--- config.mk ---
export PLATFORM = ihp-sg13g2
export DESIGN_NAME = hazard_sequencer
export DESIGN_NICKNAME = d
export VERILOG_FILES = /design/src/rtl/hazard_pkg.sv /design/src/rtl/forward_unit.sv /design/src/rtl/hazard_sequencer.sv
export SDC_FILE = /design/constraint.sdc
export NUM_CORES = 1
export LEC_CHECK = 0
export BUFFER_PORTS_ARGS = -buffer_cell sg13g2_buf_2
export CORE_MARGIN = 25
export CORE_UTILIZATION = 40
export CTS_CLUSTER_SIZE = 5
export DETAILED_ROUTE_END_ITERATION = 10
export GPL_TIMING_DRIVEN = 1
export PLACE_DENSITY = 0.8
export RECOVER_POWER = 100
export SKIP_LAST_GASP = 1
export SLEW_MARGIN = 10
export SYNTH_ARGS = -nofsm -noshare
export SYNTH_HDL_FRONTEND = slang
export SYNTH_HIERARCHICAL = 1
export SYNTH_SLANG_ARGS = --single-unit
--- constraint.sdc ---
create_clock -name clk -period 1.15 [get_ports clk]
set_input_delay 0.23 -clock clk [delete_from_list [all_inputs] [get_ports clk]]
set_output_delay 0.23 -clock clk [all_outputs]
set_load 0.01 [all_outputs]
--- src/rtl/hazard_pkg.sv ---
// rtl/hazard_pkg.sv - shared types and constants for the pipeline hazard sequencer
package hazard_pkg;

  // Wait-state FSM for multi-cycle data-memory accesses
  typedef enum logic [1:0] {
    RUN,
    MEM_WAIT,
    ERROR
  } state_t;

  // Execute-stage operand source selects
  localparam logic [1:0] FWD_RF  = 2'b00;
  localparam logic [1:0] FWD_WB  = 2'b01;
  localparam logic [1:0] FWD_MEM = 2'b10;

endpackage

--- src/rtl/forward_unit.sv ---
// rtl/forward_unit.sv - forwarding source select for one execute-stage operand
module forward_unit
  import hazard_pkg::*;
#(
  parameter int ADDR_W = 5
) (
  input  logic [ADDR_W-1:0] rs,
  input  logic [ADDR_W-1:0] rd_m,
  input  logic              reg_write_m,
  input  logic [ADDR_W-1:0] rd_w,
  input  logic              reg_write_w,
  output logic [1:0]        fwd
);

  // Newest producer wins: memory stage ahead of writeback; x0 never forwards
  always_comb begin
    fwd = FWD_RF;
    if (reg_write_m && (rd_m != '0) && (rd_m == rs)) begin
      fwd = FWD_MEM;
    end else if (reg_write_w && (rd_w != '0) && (rd_w == rs)) begin
      fwd = FWD_WB;
    end
  end

endmodule

--- src/rtl/hazard_sequencer.sv ---
// rtl/hazard_sequencer.sv - stall/flush/forward control and memory wait-state FSM
module hazard_sequencer
  import hazard_pkg::*;
#(
  parameter int REGISTER_ADDRESS_WIDTH = 5,
  parameter int MAX_MEM_WAIT           = 8,
  parameter int STALL_CNT_WIDTH        = 16
) (
  input  logic                              clk,
  input  logic                              rst_n,
  input  logic [REGISTER_ADDRESS_WIDTH-1:0] Rs1D_i,
  input  logic [REGISTER_ADDRESS_WIDTH-1:0] Rs2D_i,
  input  logic [REGISTER_ADDRESS_WIDTH-1:0] Rs1E_i,
  input  logic [REGISTER_ADDRESS_WIDTH-1:0] Rs2E_i,
  input  logic [REGISTER_ADDRESS_WIDTH-1:0] RdE_i,
  input  logic                              ResultSrcE_i,
  input  logic                              PCSrcE_i,
  input  logic [REGISTER_ADDRESS_WIDTH-1:0] RdM_i,
  input  logic                              RegWriteM_i,
  input  logic [REGISTER_ADDRESS_WIDTH-1:0] RdW_i,
  input  logic                              RegWriteW_i,
  input  logic                              MemAccessM_i,
  input  logic                              MemReadyM_i,
  output logic                              StallF_o,
  output logic                              StallD_o,
  output logic                              StallE_o,
  output logic                              StallM_o,
  output logic                              FlushD_o,
  output logic                              FlushE_o,
  output logic                              FlushW_o,
  output logic [1:0]                        ForwardAE_o,
  output logic [1:0]                        ForwardBE_o,
  output logic                              MemReqM_o,
  output logic                              MemErr_o,
  output logic [STALL_CNT_WIDTH-1:0]        StallCount_o
);

  localparam int WAIT_W = $clog2(MAX_MEM_WAIT + 1);

  state_t              state;
  state_t              state_nxt;
  logic [WAIT_W-1:0]   wait_cnt;
  logic [WAIT_W-1:0]   wait_nxt;
  logic                mem_stall;
  logic                mem_req;
  logic                load_use;
  logic [1:0]          fwd_a;
  logic [1:0]          fwd_b;

  assign load_use = ResultSrcE_i && (RdE_i != '0) &&
                    ((RdE_i == Rs1D_i) || (RdE_i == Rs2D_i));

  forward_unit #(.ADDR_W(REGISTER_ADDRESS_WIDTH)) u_fwd_a (
    .rs          (Rs1E_i),
    .rd_m        (RdM_i),
    .reg_write_m (RegWriteM_i),
    .rd_w        (RdW_i),
    .reg_write_w (RegWriteW_i),
    .fwd         (fwd_a)
  );

  forward_unit #(.ADDR_W(REGISTER_ADDRESS_WIDTH)) u_fwd_b (
    .rs          (Rs2E_i),
    .rd_m        (RdM_i),
    .reg_write_m (RegWriteM_i),
    .rd_w        (RdW_i),
    .reg_write_w (RegWriteW_i),
    .fwd         (fwd_b)
  );

  // State and wait counter advance on the falling edge, with the pipeline registers
  always_ff @(negedge clk or negedge rst_n) begin
    if (!rst_n) begin
      state    <= RUN;
      wait_cnt <= '0;
    end else begin
      state    <= state_nxt;
      wait_cnt <= wait_nxt;
    end
  end

  // Wait-state next-state logic; the counter holds the index of the current MEM_WAIT cycle
  always_comb begin
    state_nxt = state;
    wait_nxt  = wait_cnt;
    mem_stall = 1'b0;
    mem_req   = 1'b0;
    case (state)
      RUN: begin
        mem_req = MemAccessM_i;
        if (MemAccessM_i && !MemReadyM_i) begin
          mem_stall = 1'b1;
          state_nxt = MEM_WAIT;
          wait_nxt  = WAIT_W'(1);
        end
      end
      MEM_WAIT: begin
        mem_req = 1'b1;
        if (MemReadyM_i) begin
          state_nxt = RUN;
          wait_nxt  = '0;
        end else begin
          mem_stall = 1'b1;
          if (wait_cnt == WAIT_W'(MAX_MEM_WAIT)) begin
            state_nxt = ERROR;
          end else begin
            wait_nxt = wait_cnt + WAIT_W'(1);
          end
        end
      end
      ERROR: begin
        mem_stall = 1'b1;
      end
      default: begin
        state_nxt = RUN;
        wait_nxt  = '0;
      end
    endcase
  end

  // Pipeline enables: reset bubbles everything, a memory stall freezes all, else branch beats load-use
  always_comb begin
    StallF_o    = 1'b0;
    StallD_o    = 1'b0;
    StallE_o    = 1'b0;
    StallM_o    = 1'b0;
    FlushD_o    = 1'b0;
    FlushE_o    = 1'b0;
    FlushW_o    = 1'b0;
    MemReqM_o   = 1'b0;
    ForwardAE_o = FWD_RF;
    ForwardBE_o = FWD_RF;
    if (!rst_n) begin
      FlushD_o = 1'b1;
      FlushE_o = 1'b1;
      FlushW_o = 1'b1;
    end else begin
      MemReqM_o   = mem_req;
      ForwardAE_o = fwd_a;
      ForwardBE_o = fwd_b;
      if (mem_stall) begin
        StallF_o = 1'b1;
        StallD_o = 1'b1;
        StallE_o = 1'b1;
        StallM_o = 1'b1;
        FlushW_o = 1'b1;
      end else if (PCSrcE_i) begin
        FlushD_o = 1'b1;
        FlushE_o = 1'b1;
      end else if (load_use) begin
        StallF_o = 1'b1;
        StallD_o = 1'b1;
        FlushE_o = 1'b1;
      end
    end
  end

  assign MemErr_o = (state == ERROR);

  // Saturating count of cycles in which fetch was held
  always_ff @(negedge clk or negedge rst_n) begin
    if (!rst_n) begin
      StallCount_o <= '0;
    end else if (StallF_o && (StallCount_o != '1)) begin
      StallCount_o <= StallCount_o + STALL_CNT_WIDTH'(1);
    end
  end

endmodule

==> impl.org <==
** Outcome
- The run finished, with violations left.
- Violated checks :: negative setup slack

** Clock tree
- Counting along the longest clock path gives a buffer depth of 2.
- TritonCTS clock tree :: done
- Buffers inserted during clock tree synthesis total 5.
- Clock tree synthesis found a total of 22 sinks.
- H-tree levels :: 2
- Clock Latency Late Sink :: 210 ps
- Clock-pin slew was measured on the worst setup and hold paths at around 30 ps.
- In this run the clock root is driven by a sg13g2_buf_4.

** Synthesis
- Each instance of the synthesized netlist takes up on average 15.8 µm².
- Synthesis instantiated 30 different standard cells from the library.
- The biggest area contributor in the post-synthesis netlist is sg13g2_dfrbpq_1.
- Synthesized cell area :: 2930 µm²
- Counting every instance in the synthesized netlist gives 186.
- Top FF cell, synth :: sg13g2_dfrbpq_1
- Top-area cell type share of the netlist area :: 36.7%
- For this run, the number of Yosys warnings is 5.
- Summing the sequential cell areas from Yosys gives between 30 and 40% of the chip area.
- In the post-synthesis netlist, the biggest area contributors are sg13g2_dfrbpq_1 37%, sg13g2_xor2_1 12%, sg13g2_xnor2_1 8.4%.
- Synthesis inferred 22 register bits.
- When the netlist entered floorplanning its net count stood at 229.

** Global route
- Entering global routing, the biggest net connects 9 pins.
- The via count of the first global-routing pass is roughly 2200.
- The first global-routing pass estimated 15200 µm of wire.
- The initial antenna violation count is 0.
- Summed over all layers, the global routing overflow is 0.
- Overall track demand over capacity in global routing :: 7.67%

** Detailed routing
- The detailed router placed roughly 2200 vias in this run.
- The count of nets left with antenna violations once routing finished came out at 0.
- Residual DRC :: 0
- Length of the first detailed-routing pass in iterations :: 4
- In this run, the number of DRC markers left after iteration 0 of detailed routing was between 200 and 250.
- In the routed layout, each cell is associated on average with a via count of 5.70.
- Summed over all layers, the routed wires come to 10600 µm.
- After detailed routing, the average wire length per cell comes to 28.2 µm.

** Die
- Number of cell rows :: 22
- Starting density of the core :: approximately two fifths
- Placeable core region :: roughly 7100 µm²
- Top Ports :: 72
- Measured along the x axis, the die boundary spans 136 µm.
- In this run the vertical extent of the chip is 136 µm.
- Across the placement rows, the number of tap cells is 0.
- Floorplan die area :: 18400 µm²

** Place
- Number of port buffers :: 71
- Total instance count after detailed placement :: 303
- The placed instances occupy a cell area of 3940 µm².
- The congestion estimate from routability-driven global placement came to approximately 0.55.
- HPWL after DPL :: slightly above 6000 µm

** Worst setup path
- Critical path launch point type :: flop
- Type of element capturing the critical path :: output pin
- The number of cells on the worst reg-to-reg path is 20.
- End point of the critical path :: StallD_o
- Buffers and inverters on the worst path :: 4
- For this run, the slowest stage of the critical path takes 210 ps.
- Of all nets on the critical path, the largest fanout is 3.
- Startpoint of the lowest-slack register-to-register path :: state[0]$_DFFE_NN0P_
- Cell depth of the worst setup path :: 9
- In this design, the largest share of critical-path delay is due to buffers and inverters.
- Worst path slowest cell :: sg13g2_dfrbpq_2
- For the worst setup path, the data required time is 920 ps.
- Worst Path Arrival :: about 1800 ps
- Terminus of the critical flop-to-flop path :: state[1]$_DFFE_NN0P_
- The critical path starts at state[0]$_DFFE_NN0P_.
- Cell Chain, Critical Path :: or2_1 -> buf_2 -> a21oi_2 -> nand2b_2 -> o21ai_1 -> buf_8 -> buf_8 -> and2_2 -> buf_2
- R2R setup slack :: -510 ps
- By startpoint and endpoint, the worst setup path is classified as reg2out.

** Min path
- Class of the tightest hold or removal check :: reg2reg

** Finish
- The number of antenna diodes in the final layout is 0.
- Final core utilization :: between 70% and 80%
- Fin nets :: 421
- Count of non-filler cells in the finished layout :: approximately 380
- The post-route netlist has 35.2% of its cells at a drive strength greater than 1.
- Area Growth Syn to Fin :: 79.7%
- Post-Layout Inst Area :: approximately 5300 µm²
- Counting the fill cells in the layout gives between 300 and 400.

** Power and ir drop
- Internal power consumption :: 1.84 mW
- For this design the total switching power over the nets is 0.612 mW.
- Power per standard cell area :: 466 nW/µm²
- Static Leakage :: 167 nW
- Total power :: 2.46 mW
- The share of total power dissipated in sequential elements is between 40% and 50%.
- The clock network burns roughly a fifth of the power.
- Net switching share of the total power :: 24.9%
- Combinational group share of total power :: 28.8%
- Max rail drop VDD :: 0.00290 V

** Timing
- Largest clock skew in the final design :: between 15 and 20 ps
- Pins over their slew limit :: 0
- Unrepaired setup endpoints after global routing :: yes
- The final hold violation count was 0.
- Total negative slack for setup checks :: -22320 ps
- The worst pin sits at a relative slew slack of 90.4%.
- Final setup violation count :: 63
- The number of max-fanout violations in the final report is 0.
- For the pin with the worst max-slew slack, the measured transition is 241 ps.
- After layout, the worst setup slack is -897 ps.

** Flow run
- The tool flagged a number of max-cap violations equal to 0.
-- power by group through the flow --
stage | Clock (mW) | Sequential, mW | Combinational, mW
2_1_floorplan | 0.0852 | 1.25 | 0.167
3_3_place_gp | 0.0852 | 1.21 | 0.448
3_5_place_dp | 0.0852 | 1.22 | 0.457
4_1_cts | 0.518 | 1.22 | 0.615
5_1_grt | 0.599 | 1.23 | 0.761
6_report | 0.522 | 1.23 | 0.708
-- repair_timing --
item                       in CTS  in global routing
hold buffers                    0                  0
setup endpoints to repair      63                 64
gates resized for setup        25                 64
setup buffers                  81                 10
pin swaps                      11                 44
-- worst min-delay path by stage --
stage	from	endpoint	slack (ps)	depth (start not counted)
2_1_floorplan	StallCount_o[3]$_DFFE_NN0P_	StallCount_o[3]$_DFFE_NN0P_	290	1
3_3_place_gp	StallCount_o[6]$_DFFE_NN0P_	StallCount_o[6]$_DFFE_NN0P_	280	1
3_5_place_dp	StallCount_o[3]$_DFFE_NN0P_	StallCount_o[3]$_DFFE_NN0P_	290	1
4_1_cts	wait_cnt[3]$_DFFE_NN0P_	wait_cnt[3]$_DFFE_NN0P_	350	2
5_1_grt	wait_cnt[3]$_DFFE_NN0P_	wait_cnt[3]$_DFFE_NN0P_	390	2
6_report	wait_cnt[3]$_DFFE_NN0P_	wait_cnt[3]$_DFFE_NN0P_	350	2
-- metrics by stage --
stage	setup slack (ps)	hold WS [ps]
5_1_grt	-1000	391
2_1_floorplan	-581	294
3_5_place_dp	-766	286
4_1_cts	-800	351
6_report	-897	351
3_3_place_gp	-707	282
-- cell families after synthesis --
kind of cell,Yosys count,share of synthesized area [%]
and+or+nand+nor,88,31.0
DFF,22,36.7
xor gates and xnor gates,41,20.3
AOI/OAI and AO/OA,18,6.00
buffers and inverters,14,4.14
muxes,3,1.86
-- tightest hold or removal path, delay by kind of cell, from the launching register on --
kind | cells | cell delay, ps
DFF | 1 | 180
and+or+nand+nor | 1 | 70
xor gates and xnor gates | 1 | 70
-- area by class of cell --
cell class / count / area, µm² / area share [%]
Multi-Input combinational cell: 150 / 1800 / 34.1
Clock buffer: 5 / 72.6 / 1.38
Timing Repair Buffer: 169 / 2120 / 40.1
Clock inverter: 24 / 131 / 2.48
Inverter: 8 / 58.1 / 1.10
Sequential cell: 22 / 1100 / 20.8
-- synthesized netlist by cell type, types with 3 or more instances --
library cell      n
sg13g2_xor2_1    24
sg13g2_dfrbpq_1  22
sg13g2_xnor2_1   17
sg13g2_nand4_1   12
sg13g2_o21ai_1   12
sg13g2_and2_1    11
sg13g2_nand2_1   11
sg13g2_nand3_1   10
sg13g2_inv_1      8
sg13g2_nor3_2     7
sg13g2_nor2_1     6
sg13g2_nor3_1     6
sg13g2_or2_1      5
sg13g2_and4_1     4
sg13g2_nand2b_1   4
sg13g2_nor4_1     4
sg13g2_a21oi_1    3
sg13g2_mux2_1     3
-- per-layer routing --
metal	share of wire, %	vias up	routed length, µm	GRT usage (%)
Metal5	0.13	-	14	0
Metal4	8.2	4	877	1.56
Metal3	40	132	4250	11.2
Metal2	52	969	5500	18.9
Metal1	-	1048	-	-
-- registers in the layout, indices dropped and copies added (netlist names) --
name,cells
state,2
StallCount_o,16
wait_cnt,4
-- layout by cell type, fill, tap and decap left out, types with 3 or more instances in the layout --
cell and n:
sg13g2_nor3_2 10, sg13g2_buf_4 8, sg13g2_and4_1 4, sg13g2_nand2_1 8
sg13g2_or2_1 5, sg13g2_xor2_1 24, sg13g2_nor2_1 6, sg13g2_xnor2_1 17
sg13g2_dfrbpq_2 11, sg13g2_a21oi_1 3, sg13g2_o21ai_1 12, sg13g2_mux2_1 3
sg13g2_nor4_2 4, sg13g2_inv_1 28, sg13g2_nand2_2 3, sg13g2_buf_1 80
sg13g2_and2_1 10, sg13g2_nand4_1 12, sg13g2_dfrbpq_1 11, sg13g2_buf_8 29
sg13g2_nor3_1 3, sg13g2_nand3_1 10, sg13g2_nand2b_1 3, sg13g2_buf_2 49
sg13g2_buf_16 8
Power figures use the tool's default switching activity.
